$ cat config.mk
export PLATFORM = ihp-sg13g2
export DESIGN_NAME = rc4_ksa_engine
export DESIGN_NICKNAME = d
export VERILOG_FILES = /design/src/rtl/rc4_ksa_engine.sv
export SDC_FILE = /design/constraint.sdc
export NUM_CORES = 1
export LEC_CHECK = 0
export BUFFER_PORTS_ARGS = -buffer_cell sg13g2_buf_2
export CORE_MARGIN = 24
export CORE_UTILIZATION = 55
export DETAILED_ROUTE_END_ITERATION = 8
export PLACE_DENSITY = 0.75
export SLEW_MARGIN = 10
export SYNTH_ARGS = -nofsm -noshare
export SYNTH_HDL_FRONTEND = slang
export SYNTH_SLANG_ARGS = --single-unit
$ cat constraint.sdc
create_clock -name clk -period 5.6 [get_ports clk]
set_input_delay 1.12 -clock clk [delete_from_list [all_inputs] [get_ports clk]]
set_output_delay 1.12 -clock clk [all_outputs]
set_load 0.01 [all_outputs]
$ cat src/rtl/rc4_ksa_engine.sv
// rc4_ksa_engine: RC4 key-scheduling engine (optional identity fill, then KSA swap loop)
// that shares the S-box RAM with other engines through a req/gnt handshake.
module rc4_ksa_engine #(
    parameter int ADDR_W    = 8,
    parameter int KEY_BYTES = 3,
    parameter bit INIT_EN   = 1'b1
) (
    input  logic                   clk,
    input  logic                   reset_n,
    input  logic                   start,
    input  logic [8*KEY_BYTES-1:0] secret_key,
    output logic                   busy,
    output logic                   done,
    output logic                   mem_req,
    input  logic                   mem_gnt,
    output logic [ADDR_W-1:0]      mem_addr,
    output logic [ADDR_W-1:0]      mem_wdata,
    output logic                   mem_wen,
    input  logic [ADDR_W-1:0]      mem_rdata
);
    localparam int KW = KEY_BYTES > 1 ? $clog2(KEY_BYTES) : 1;

    typedef enum logic [3:0] {IDLE, INIT_WR, RD_I, WAIT_I, RD_J, WAIT_J, WR_I, WR_J, DONE} state_t;

    state_t                 state;
    logic [8*KEY_BYTES-1:0] key_r;
    logic [ADDR_W-1:0]      i, j, temp_i, temp_j;
    logic [KW-1:0]          k;
    logic [7:0]             key_byte;
    logic                   stall;

    // RAM-facing outputs decode straight from state; only the write enable sees the grant.
    always_comb begin
        mem_req   = busy;
        mem_addr  = (state == RD_J || state == WR_J) ? j :
                    (state inside {INIT_WR, RD_I, WR_I}) ? i : '0;
        mem_wdata = (state == INIT_WR) ? i : (state == WR_I) ? temp_j : (state == WR_J) ? temp_i : '0;
        mem_wen   = mem_gnt && (state inside {INIT_WR, WR_I, WR_J});
        stall     = !mem_gnt && (state inside {INIT_WR, RD_I, RD_J, WR_I, WR_J});
        key_byte  = 8'(key_r >> (8 * (KEY_BYTES - 1 - int'(k))));
    end

    always_ff @(posedge clk or negedge reset_n) begin
        if (!reset_n) begin
            state  <= IDLE;
            busy   <= 1'b0;
            done   <= 1'b0;
            key_r  <= '0;
            i      <= '0;
            j      <= '0;
            k      <= '0;
            temp_i <= '0;
            temp_j <= '0;
        end else begin
            done <= 1'b0;
            if (!stall) begin
                case (state)
                    IDLE: if (start) begin
                        key_r <= secret_key;
                        i     <= '0;
                        j     <= '0;
                        k     <= '0;
                        busy  <= 1'b1;
                        state <= INIT_EN ? INIT_WR : RD_I;
                    end
                    INIT_WR: begin
                        i     <= i + 1'b1;
                        state <= (i == '1) ? RD_I : INIT_WR;
                    end
                    RD_I: state <= WAIT_I;
                    WAIT_I: begin
                        temp_i <= mem_rdata;
                        j      <= j + mem_rdata + ADDR_W'(key_byte);
                        state  <= RD_J;
                    end
                    RD_J: state <= WAIT_J;
                    WAIT_J: begin
                        temp_j <= mem_rdata;
                        state  <= WR_I;
                    end
                    WR_I: state <= WR_J;
                    WR_J: if (i == '1) begin
                        busy  <= 1'b0;
                        done  <= 1'b1;
                        state <= DONE;
                    end else begin
                        i     <= i + 1'b1;
                        k     <= (k == KW'(KEY_BYTES - 1)) ? '0 : k + KW'(1);
                        state <= RD_I;
                    end
                    DONE: state <= IDLE;
                    default: state <= IDLE;
                endcase
            end
        end
    end
endmodule

## Word level (Yosys, flattened, before mapping)

Index checks and enable logic that the tools add are counted.

- Register bits after elaboration: 64
- Bits of input ports: 36
- Output and inout port bits: 20

- $add $sub $neg: 5
- Eq/ne operators: 12
- Shift operators: 1
- Multiplexer cells: 23
- Bitwise operators: 1
- Reductions and logical operators: 19

Operator list:

| operator | count |
|---|---|
| $mux 8 | 7 |
| $pmux 4 s8 | 1 |
| $shr 24x32->8 | 1 |
| $pmux 8 s3 | 1 |
| $add 8x8->8 | 2 |
| $eq 4x3->1 const B | 4 |
| $pmux 8 s2 | 1 |
| $reduce_and 4->1 | 3 |
| $reduce_bool 3->1 | 3 |
| $add 8x1->8 const B | 1 |
| $eq 4x2->1 const B | 2 |
| $eq 8x8->1 const B | 1 |
| $mux 2 | 4 |
| $mux 4 | 2 |
| $reduce_and 2->1 | 3 |
| $reduce_and 3->1 | 2 |
| $mux 1 | 5 |
| $reduce_bool 5->1 | 1 |
| $eq 4x1->1 const B | 1 |
| $logic_not 4->1 | 1 |
| $ne 2x2->1 const B | 2 |
| $pmux 2 s2 | 1 |
| $reduce_bool 2->1 | 2 |
| $sub 2x2->3 const A | 1 |
| other kinds (8) | 9 |

## Longest topological paths before layout

Gate-level depths: netlist (run 1).

- Depth in word-level cells: 5
- Mapped depth: 14
- Gate-level depth less buffers: 12

## Worst setup path after synthesis (run 1)

No wires, ideal clock.

- Path type: input port to flip-flop
- From: in mem_rdata[0]
- To: reg j[7]
- Setup time: 0.120 ns
- Arrival time: 2.854 ns
- Path slack: 2.626 ns
- Cell stages on the path: 13
- Path buffers: 1
- Cells stage by stage: buf_1 nor2b_1 a22oi_1 nand4_1 nand3_1 nand4_1 o21ai_1 nand3_1 a221oi_1 mux2_1 nand4_1 or3_1 nand3_1

- Cells in the longest elaborated chain, start to end: 3

RTL lines:

| what | RTL line | RTL |
|---|---|---|
| start: declaration | 19 | `input logic [ADDR_W-1:0] mem_rdata` |
| $add 8x8->8 (2 in series) | 73 | `j <= j + mem_rdata + ADDR_W'(key_byte);` |
| $pmux 8 s2 | 57 | `case (state)` |
| end signal: assignment | 73 |  |
| end: declaration | 27 | `logic [ADDR_W-1:0] i, j, temp_i, temp_j;` |

Every way passes these cells.
A chain may end at the register's enable or synchronous reset.

## Worst setup path after layout (run 1)

Ends and elaborated chain as after synthesis.

==> flow_summary.json, run 1 <==
{
  "synth.net_count": 485,
  "cts_tree": "done",
  "synth_seq_cells": 64,
  "yosysTopAreaCellShare": 0.446,
  "worstSkewPairLatency_ps": 330,
  "core_area_mm2": 0.0124,
  "r2r_slack_ps": 2980,
  "h-tree-depth": 4,
  "vias_per_cell": 6.42,
  "synth_area_mm2": 0.00703,
  "instances_no_fill": 517,
  "drt_iter0_markers": 188,
  "postRouteAntennaNets": 0,
  "antenna_found_initial": 0,
  "final_cell_mix": "dfrbpq_1 (64), nand2_1 (63), buf_2 (55), mux2_1 (46), o21ai_1 (37)",
  "setup-tns-final_ps": 0,
  "die_y_um": 161,
  "ys_types": 28,
  "remaining_drc_errors": 0,
  "hpwl_um": 10300,
  "drive_gt1_frac": 0.139,
  "timing.fmax_mhz": 342,
  "drv_fanout": 1,
  "gr-total-overflow": 0,
  "ys.flop_type": "dfrbpq_1",
  "reg2reg_depth": 13,
  "yosysTopAreaCell": "dfrbpq_1",
  "postCtsSetupRepairBufs": 0,
  "die_area_mm2": 0.0259,
  "n_antenna_cell": 0,
  "crit_fanout": 6,
  "fin_nets": 555,
  "finalClockSkew_ps": 4.72,
  "irDropWorstVdd_mv": 4.20,
  "yosysSeqAreaShare": 0.446,
  "violations": "fanout limit",
  "n_tap_cell": 0,
  "metal2_length_um": 6460,
  "criticalPathCategory": "primary input to register",
  "path_clk_slew_ps": 30,
  "io_pins": 56,
  "postCtsHoldBufs": 0,
  "place_congestion": 0.505,
  "finalCritPeriodShare": 0.522,
  "initial_core_util": 0.568,
  "final_area_mm2": 0.00787,
  "grt_max_degree": 17,
  "hold_start": "temp_j[4]$_DFFE_PN0P_",
  "port_buffers": 55,
  "hold_path_depth": 2,
  "drt-wirelength-per-cell_um": 25.5,
  "num_vias": 3318,
  "fp-row-count": 29,
  "setup_viol": 0,
  "grt_pass1_vias": 3422,
  "rsz0062_at_grt": "no",
  "synth_area_leaders": "dfrbpq_1 (45%), mux2_1 (12%), nand2_1 (6.5%)",
  "power.leakage_nw": 328,
  "hold_violations": 0,
  "dpl_cell_area_mm2": 0.00748,
  "power.density_mw_per_mm2": 295,
  "syn2layout_area_growth_pct": 12.0,
  "synth_cells": 449,
  "critical_path_required_ps": 5810,
  "hold_path_end": "temp_j[4]$_DFFE_PN0P_",
  "grt_use_total": 0.0725,
  "num-fill-cells": 625,
  "drt-pass1-iter-count": 4,
  "ys_warn_count": 1,
  "clock_sinks": 64,
  "critPathLaunchType": "primary input",
  "drt_wl_total_um": 13200,
  "postCtsResizedCells": 0,
  "hp-class": "register to register",
  "finalPower_mw": 2.32,
  "numCtsBuffers": 17,
  "period_needed_ps": 2930,
  "die_w_um": 161,
  "r2r_start": "k[1]$_DFFE_PN0P_",
  "slew_headroom": 0.850,
  "finalMaxSlewViolations": 0,
  "cap_violations": 0,
  "critPathArrivalTime_ps": 3140,
  "place_inst": 500,
  "worst_pin_slew_ps": 375,
  "grt_pass1_wl_um": 21500,
  "crit_path_end_kind": "register",
  "wl_metal4_um": 617,
  "syn_area_per_cell_um2": 15.6,
  "layout_commonest_cell": "dfrbpq_1",
  "clock-root-buffer": "buf_4",
  "wl_metal3_um": 6080,
  "status": "complete, but fails checks",
  "r2r_end": "j[7]$_DFFE_PN0P_",
  "cts_buffer_depth": 2
}
==> cell families (layout without fill, tap and decap cells) <==
logic type                count (synthesis)  in the layout  share of synthesized area
buffers and inverters                    55            123                     0.0550
and+or+nand+nor                         170            170                      0.202
xor gates and xnor gates                 23             23                     0.0475
DFF                                      64             64                      0.446
AOI/OAI and AO/OA                        91             91                      0.131
muxes                                    46             46                      0.119
==> sequential cells by signal, summed over array words and instances (netlist names) <==
| name | cells |
|---|---|
| busy | 1 |
| done | 1 |
| temp_i | 8 |
| k | 2 |
| temp_j | 8 |
| key_r | 24 |
| j | 8 |
| state | 4 |
| i | 8 |
==> worst max-delay path, cell delays in order <==
cell      delay (ps)
buf_2             80
and2_1            90
o21ai_1          110
nand4_1          220
nand3_1          110
nand4_1          270
o21ai_1          190
nand3_1          120
a221oi_1         320
mux2_1           180
nand4_1          110
or3_1            170
nand3_1           40
==> report_power, final <==
part | switching [mW] | internal [mW] | total, mW
combinational | 0.526 | 0.440 | 0.966
clock | 0.124 | 0.215 | 0.339
sequential | 0.110 | 0.909 | 1.02
==> cell type report <==
class,count,area (um2),area share
Timing Repair Buffer,90,753,0.0957
Multi-Input combinational cell,330,3500,0.445
Clock buffer,17,392,0.0498
Inverter,16,87.1,0.0111
Sequential cell,64,3140,0.398
==> worst max-delay path by stage <==
stage	slack [ps]	depth (start not counted)	to	from
6_report	2670	13	j[7]$_DFFE_PN0P_	mem_rdata[0]
5_1_grt	2520	13	j[7]$_DFFE_PN0P_	mem_rdata[0]
4_1_cts	2700	13	j[7]$_DFFE_PN0P_	mem_rdata[0]
3_5_place_dp	2350	13	j[7]$_DFFE_PN0P_	mem_rdata[0]
3_3_place_gp	2500	13	j[7]$_DFFE_PN0P_	mem_rdata[0]
2_1_floorplan	2630	13	j[7]$_DFFE_PN0P_	mem_rdata[0]
==> per-layer routing <==
| metal | part of all wire | vias up | GRT usage |
|---|---|---|---|
| Metal1 | - | 1737 | - |
| Metal2 | 0.49 | 1486 | 0.178 |
| Metal3 | 0.46 | 93 | 0.117 |
| Metal4 | 0.047 | 2 | 0.00226 |
| Metal5 | 0.00015 | - | 0 |
==> synthesized netlist by cell type, types with 16 or more instances <==
cell / n
nand3_1: 20
nand2_1: 63
nor2_1: 28
o21ai_1: 37
xnor2_1: 18
buf_1: 36
dfrbpq_1: 64
mux2_1: 46
a21oi_1: 18
nor3_1: 16
inv_1: 16
a22oi_1: 26
==> metrics by stage <==
stage	worst slack (ps)	hold slack, ps	util
2_1_floorplan	2630	263	-
3_3_place_gp	2500	272	0.605
3_5_place_dp	2350	277	0.605
4_1_cts	2700	285	0.637
5_1_grt	2520	310	0.637
6_report	2670	285	0.637
No activity file was read; power rests on OpenSTA's default activity.
==> run 2: changes to the inputs <==
--- a/config.mk
+++ b/config.mk
@@ -7,9 +7,9 @@
 export LEC_CHECK = 0
 export BUFFER_PORTS_ARGS = -buffer_cell sg13g2_buf_2
 export CORE_MARGIN = 24
-export CORE_UTILIZATION = 55
+export CORE_UTILIZATION = 53
 export DETAILED_ROUTE_END_ITERATION = 8
-export PLACE_DENSITY = 0.75
+export PLACE_DENSITY = 0.76
 export SLEW_MARGIN = 10
 export SYNTH_ARGS = -nofsm -noshare
 export SYNTH_HDL_FRONTEND = slang
==> constraint.sdc (replaced) <==
create_clock -name clk -period 2.6 [get_ports clk]
set_input_delay 0.52 -clock clk [delete_from_list [all_inputs] [get_ports clk]]
set_output_delay 0.52 -clock clk [all_outputs]
set_load 0.01 [all_outputs]
==> run 2 against run 1 <==
The flow still finishes with violations (fanout limit). Clock-buffer cell count stayed put. Register-to-register slack lost 2800 ps. Die area up 2.6%. Sequential share of layout area is 0.26 points lower. Setup slack got worse by 2500 ps. First-iteration DRC count up 2.7%. Global-route usage is 0.24 points lower. Final cell count grew 1.4%. Utilization is 0.65 points lower. Critical endpoint unchanged.
==> flow_summary.json, run 2 (same netlist as run 1, synthesis figures left out) <==
{
  "critPathLaunchType": "register",
  "crit_slowest_cell": "dfrbpq_1",
  "clock-root-buffer": "buf_4",
  "drt-pass1-iter-count": 4,
  "power.density_mw_per_mm2": 639,
  "switchingPower_mw": 1.67,
  "cts_buffer_depth": 2,
  "hpwl_um": 10600,
  "timing.fmax_mhz": 413,
  "r2r_slack_ps": 180,
  "layout_commonest_cell": "dfrbpq_1",
  "irDropWorstVdd_mv": 8.64,
  "num-fill-cells": 652,
  "critical_path_required_ps": 2810,
  "antenna_found_initial": 0,
  "intPower_mw": 3.40,
  "drt-wirelength-per-cell_um": 25.6,
  "criticalPathCategory": "register to register",
  "critPathArrivalTime_ps": 2630,
  "num_vias": 3404,
  "worstSkewPairLatency_ps": 330,
  "drive_gt1_frac": 0.139,
  "rsz0062_at_grt": "no",
  "place_congestion": 0.526,
  "multi_input_area_mm2": 0.00350,
  "grt_use_total": 0.0701,
  "die_w_um": 163,
  "timing.hold.ws_ps": 288,
  "finalMaxSlewViolations": 0,
  "crit_family": "simple AND/OR/NAND/NOR gates",
  "postRouteAntennaNets": 0,
  "syn2layout_area_growth_pct": 12.8,
  "path_buf_inv": 3,
  "die_y_um": 163,
  "dpl_cell_area_mm2": 0.00752,
  "finalClockSkew_ps": 3.93,
  "grt_pass1_wl_um": 21100,
  "power_frac_clock": 0.144,
  "core_area_mm2": 0.0126,
  "utilization": 0.630,
  "postCtsHoldBufs": 0,
  "hold_path_depth": 2,
  "gr-total-overflow": 0,
  "path_clk_slew_ps": 30,
  "n_antenna_cell": 0,
  "setup_viol": 0,
  "drt_iter0_markers": 193,
  "port_buffers": 55,
  "fp-row-count": 29,
  "remaining_drc_errors": 0,
  "io_pins": 56,
  "place_inst": 505,
  "final_cell_mix": "dfrbpq_1 (64), nand2_1 (63), buf_2 (56), mux2_1 (46), buf_1 (41)",
  "status": "complete, but fails checks",
  "path_cells": "buf_1 -> buf_1 -> nor2b_1 -> a22oi_1 -> a221oi_1 -> o21ai_1 -> nand4_1 -> buf_1 -> nand2_1 -> nand3_1 -> a221oi_1 -> mux2_1 -> nand4_1 -> or3_1 -> nand3_1",
  "largest_reg_flops": 24,
  "finalCritPeriodShare": 0.931,
  "n_tap_cell": 0,
  "slew_headroom": 0.863,
  "hp-class": "register to register",
  "r2r_end": "j[7]$_DFFE_PN0P_",
  "grt_pass1_vias": 3319,
  "final_area_mm2": 0.00792,
  "h-tree-depth": 4,
  "pwr-share-seq": 0.433,
  "postCtsSetupRepairBufs": 0,
  "setup-tns-final_ps": 0,
  "worst_pin_slew_ps": 343,
  "hold_path_end": "temp_i[1]$_DFFE_PN0P_",
  "drv_fanout": 1,
  "numCtsBuffers": 17,
  "seqCellArea_mm2": 0.00314,
  "swShare": 0.329,
  "grt_max_degree": 17,
  "hold_violations": 0,
  "cap_violations": 0,
  "period_needed_ps": 2420,
  "crit_fanout": 7,
  "slowest_delay_ps": 250,
  "violations": "fanout limit",
  "hold_start": "temp_i[1]$_DFFE_PN0P_",
  "largest_register": "key_r",
  "instances_no_fill": 524,
  "drt_wl_total_um": 13400,
  "initial_core_util": 0.559,
  "cts_tree": "done",
  "clock_sinks": 64,
  "crit_path_end_kind": "register",
  "reg2reg_depth": 15,
  "crit_top_cell": "buf_1",
  "fin_nets": 562,
  "power.leakage_nw": 340,
  "die_area_mm2": 0.0266,
  "r2r_start": "k[1]$_DFFE_PN0P_",
  "vias_per_cell": 6.50,
  "postCtsResizedCells": 0,
  "p_comb_frac": 0.423
}
-- run 2: cell types whose count changed in the layout (fill, tap and decap cells not counted) --
cell	before	now
buf_1	35	41
buf_2	55	56
-- run 2: worst max path at each step --
stage               slack, ps          endpoint  cells after the start             start
CTS                       210  j[7]$_DFFE_PN0P_                     15  k[1]$_DFFE_PN0P_
floorplan                 230  j[7]$_DFFE_PN0P_                     13      mem_rdata[0]
detailed placement        160  j[7]$_DFFE_PN0P_                     14      mem_rdata[0]
global placement          270  j[7]$_DFFE_PN0P_                     14      mem_rdata[0]
finish                    180  j[7]$_DFFE_PN0P_                     15  k[1]$_DFFE_PN0P_
global route                8  j[5]$_DFFE_PN0P_                     14  k[1]$_DFFE_PN0P_
-- run 2: layout make-up --
cell class / instances / share of cell area
clock buffer: 17 / 0.0495
timing repair buffer: 97 / 0.102
inverter: 16 / 0.0110
sequential: 64 / 0.396
multi-input combinational: 330 / 0.442
-- run 2: per-layer routing --
| layer | track usage | wire length, um | vias up | share of wire |
|---|---|---|---|---|
| Metal3 | 0.116 | 6350 | 95 | 0.47 |
| Metal2 | 0.169 | 6440 | 1561 | 0.48 |
| Metal4 | 0 | 606 | 0 | 0.045 |
| Metal1 | - | - | 1748 | - |
| Metal5 | 0 | 0 | - | 0 |
-- run 2: power by group through the flow --
| stage | sequential [mW] | clock, mW | combinational (mW) |
|---|---|---|---|
| 6_report | 2.19 | 0.729 | 2.14 |
| 5_1_grt | 2.24 | 0.784 | 2.37 |
| 4_1_cts | 2.20 | 0.744 | 2.12 |
| 3_5_place_dp | 2.21 | 0 | 2.11 |
| 3_3_place_gp | 2.20 | 0 | 2.03 |
| 2_1_floorplan | 2.06 | 0 | 1.70 |
-- run 2: worst register-to-register path, stage by stage (launching register included) --
cell and delay (ps):
dfrbpq_1 250, buf_1 130, buf_1 180, nor2b_1 120
a22oi_1 110, a221oi_1 150, o21ai_1 120, nand4_1 180
buf_1 130, nand2_1 60, nand3_1 100, a221oi_1 250
mux2_1 160, nand4_1 130, or3_1 170, nand3_1 40
-- run 2: per-stage QoR --
step / total power [mW] / setup WS (ps)
2_1_floorplan: 3.76 / 226
3_3_place_gp: 4.23 / 268
3_5_place_dp: 4.32 / 164
4_1_cts: 5.06 / 205
5_1_grt: 5.39 / 7.76
6_report: 5.06 / 180
==> run 3: changes to the inputs <==
--- a/config.mk
+++ b/config.mk
@@ -10,6 +10,7 @@
 export CORE_UTILIZATION = 53
 export DETAILED_ROUTE_END_ITERATION = 8
 export PLACE_DENSITY = 0.76
+export SETUP_SLACK_MARGIN = 0.4
 export SLEW_MARGIN = 10
 export SYNTH_ARGS = -nofsm -noshare
 export SYNTH_HDL_FRONTEND = slang
==> run 3 against run 2 <==
Worst hold slack gained 1.2 ps. Critical endpoint is now j[5]$_DFFE_PN0P_. Largest power group is now combinational cells. Wire length rose by 4.4%. Global-route usage is 0.16 points higher. The run still ends with fanout limit unresolved. Final cell count rose by 3.4%. Power increased by 4.4%. Fmax up 7.8%. Non-clock buffer count is 18 higher. Critical path depth decreased by 1.
==> flow_summary.json, run 3 (same netlist as run 1, synthesis figures left out) <==
{
  "crit_fanout": 7,
  "grt_max_degree": 17,
  "final_cell_mix": "dfrbpq_1 (62), buf_2 (62), nand2_1 (61), buf_1 (51), mux2_1 (46)",
  "port_buffers": 55,
  "drive_gt1_frac": 0.162,
  "post-place-ws_ps": 114,
  "drt_wl_total_um": 14000,
  "grt_use_total": 0.0716,
  "setup_viol": 0,
  "hp-class": "register to register",
  "swShare": 0.333,
  "clock-root-buffer": "buf_4",
  "gr-total-overflow": 0,
  "vias_per_cell": 6.44,
  "critical_path_required_ps": 2800,
  "period_needed_ps": 2250,
  "die_area_mm2": 0.0266,
  "status": "complete, but fails checks",
  "place_congestion": 0.513,
  "final_area_mm2": 0.00812,
  "grt_pass1_wl_um": 21600,
  "numCtsBuffers": 17,
  "core_area_mm2": 0.0126,
  "dpl_cell_area_mm2": 0.00752,
  "io_pins": 56,
  "path_clk_slew_ps": 30,
  "die_w_um": 163,
  "hpwl_um": 10800,
  "power.density_mw_per_mm2": 651,
  "drt-wirelength-per-cell_um": 25.8,
  "n_tap_cell": 0,
  "fin_nets": 580,
  "largest_reg_flops": 24,
  "die_y_um": 163,
  "drv_fanout": 1,
  "switchingPower_mw": 1.76,
  "pwr-share-seq": 0.417,
  "violations": "fanout limit",
  "rsz0062_at_grt": "yes",
  "finalMaxSlewViolations": 0,
  "finalPower_mw": 5.29,
  "criticalPathCategory": "register to register",
  "slew_headroom": 0.864,
  "critPathLaunchType": "register",
  "grt_pass1_vias": 3418,
  "p_comb_frac": 0.445,
  "finalClockSkew_ps": 9.39,
  "power.leakage_nw": 330,
  "crit_path_end_kind": "register",
  "drt_iter0_markers": 253,
  "setup-tns-final_ps": 0,
  "irDropWorstVdd_mv": 7.21,
  "remaining_drc_errors": 0,
  "postRouteAntennaNets": 0,
  "finalWorstSetupSlack_ps": 354,
  "n_antenna_cell": 0,
  "worst_pin_slew_ps": 340,
  "largest_register": "key_r",
  "fp-row-count": 29,
  "syn2layout_area_growth_pct": 15.6,
  "critPathArrivalTime_ps": 2450,
  "power_frac_clock": 0.138,
  "drt-pass1-iter-count": 4,
  "intPower_mw": 3.53,
  "cap_violations": 0,
  "cts_buffer_depth": 2,
  "num_vias": 3492,
  "clock_sinks": 64,
  "worstSkewPairLatency_ps": 340,
  "finalCritPeriodShare": 0.864,
  "h-tree-depth": 4,
  "initial_core_util": 0.559,
  "timing.fmax_mhz": 445,
  "cts_tree": "done",
  "num-fill-cells": 641,
  "antenna_found_initial": 0,
  "hold_violations": 0,
  "utilization": 0.646
}
==> run 3: area by class of cell <==
cell class	instances	area (um2)	share of cell area
multi-input combinational	330	3530	0.434
clock buffer	17	392	0.0482
inverter	16	87.1	0.0107
sequential	64	3140	0.386
timing repair buffer	115	980	0.121
==> run 3: critical path: stages (launching register included) <==
cell	delay, ps
dfrbpq_2	220
mux2_1	170
mux2_1	180
xnor2_1	170
buf_1	110
nand3_1	60
nand4_1	150
o21ai_1	170
buf_1	120
nand2_2	120
a21o_1	150
a221oi_1	150
o21ai_1	130
xor2_1	120
o21ai_1	90
==> run 3: through the flow <==
stage | instances | hold WS (ps)
after CTS | 527 | 286
after global routing | 542 | 298
final | 542 | 289
after global placement | 505 | 274
after floorplan | 449 | 263
after detailed placement | 505 | 278
==> run 3: path summary, 6_finish.rpt <==
check,start,to,slack [ps],cells after the start
setup reg to reg,k[1]$_DFFE_PN0P_,j[5]$_DFFE_PN0P_,350,14
setup / recovery,k[1]$_DFFE_PN0P_,j[5]$_DFFE_PN0P_,350,14
max in group asynchronous,reset_n,i[6]$_DFFE_PN0P_,1490,4
hold / removal,temp_j[1]$_DFFE_PN0P_,temp_j[1]$_DFFE_PN0P_,290,2
min in group asynchronous,reset_n,key_r[14]$_DFFE_PN0P_,420,1
hold reg to reg,temp_j[1]$_DFFE_PN0P_,temp_j[1]$_DFFE_PN0P_,290,2
==> run 3: power by group through the flow <==
stage / Sequential [mW] / Combinational, mW / Clock (mW)
6_report: 2.20 / 2.35 / 0.730
5_1_grt: 2.26 / 2.57 / 0.788
4_1_cts: 2.21 / 2.18 / 0.742
3_5_place_dp: 2.22 / 2.11 / 0
3_3_place_gp: 2.20 / 2.02 / 0
2_1_floorplan: 2.06 / 1.70 / 0
==> run 3: what timing repair did <==
action / 4_1_cts / 5_1_grt
gates resized for setup: 3 / 11
hold buffers: 0 / 0
setup endpoints to repair: 3 / 11
setup buffers: 5 / 15
pin swaps: 5 / 12
==> run 3: per-layer routing <==
metal / GRT usage / up-vias / wire length [um] / part of all wire
Metal1: - / 1789 / - / -
Metal2: 0.175 / 1578 / 6850 / 0.49
Metal3: 0.116 / 125 / 6490 / 0.46
Metal4: 0.00223 / 0 / 633 / 0.045
Metal5: 0 / - / 0 / 0
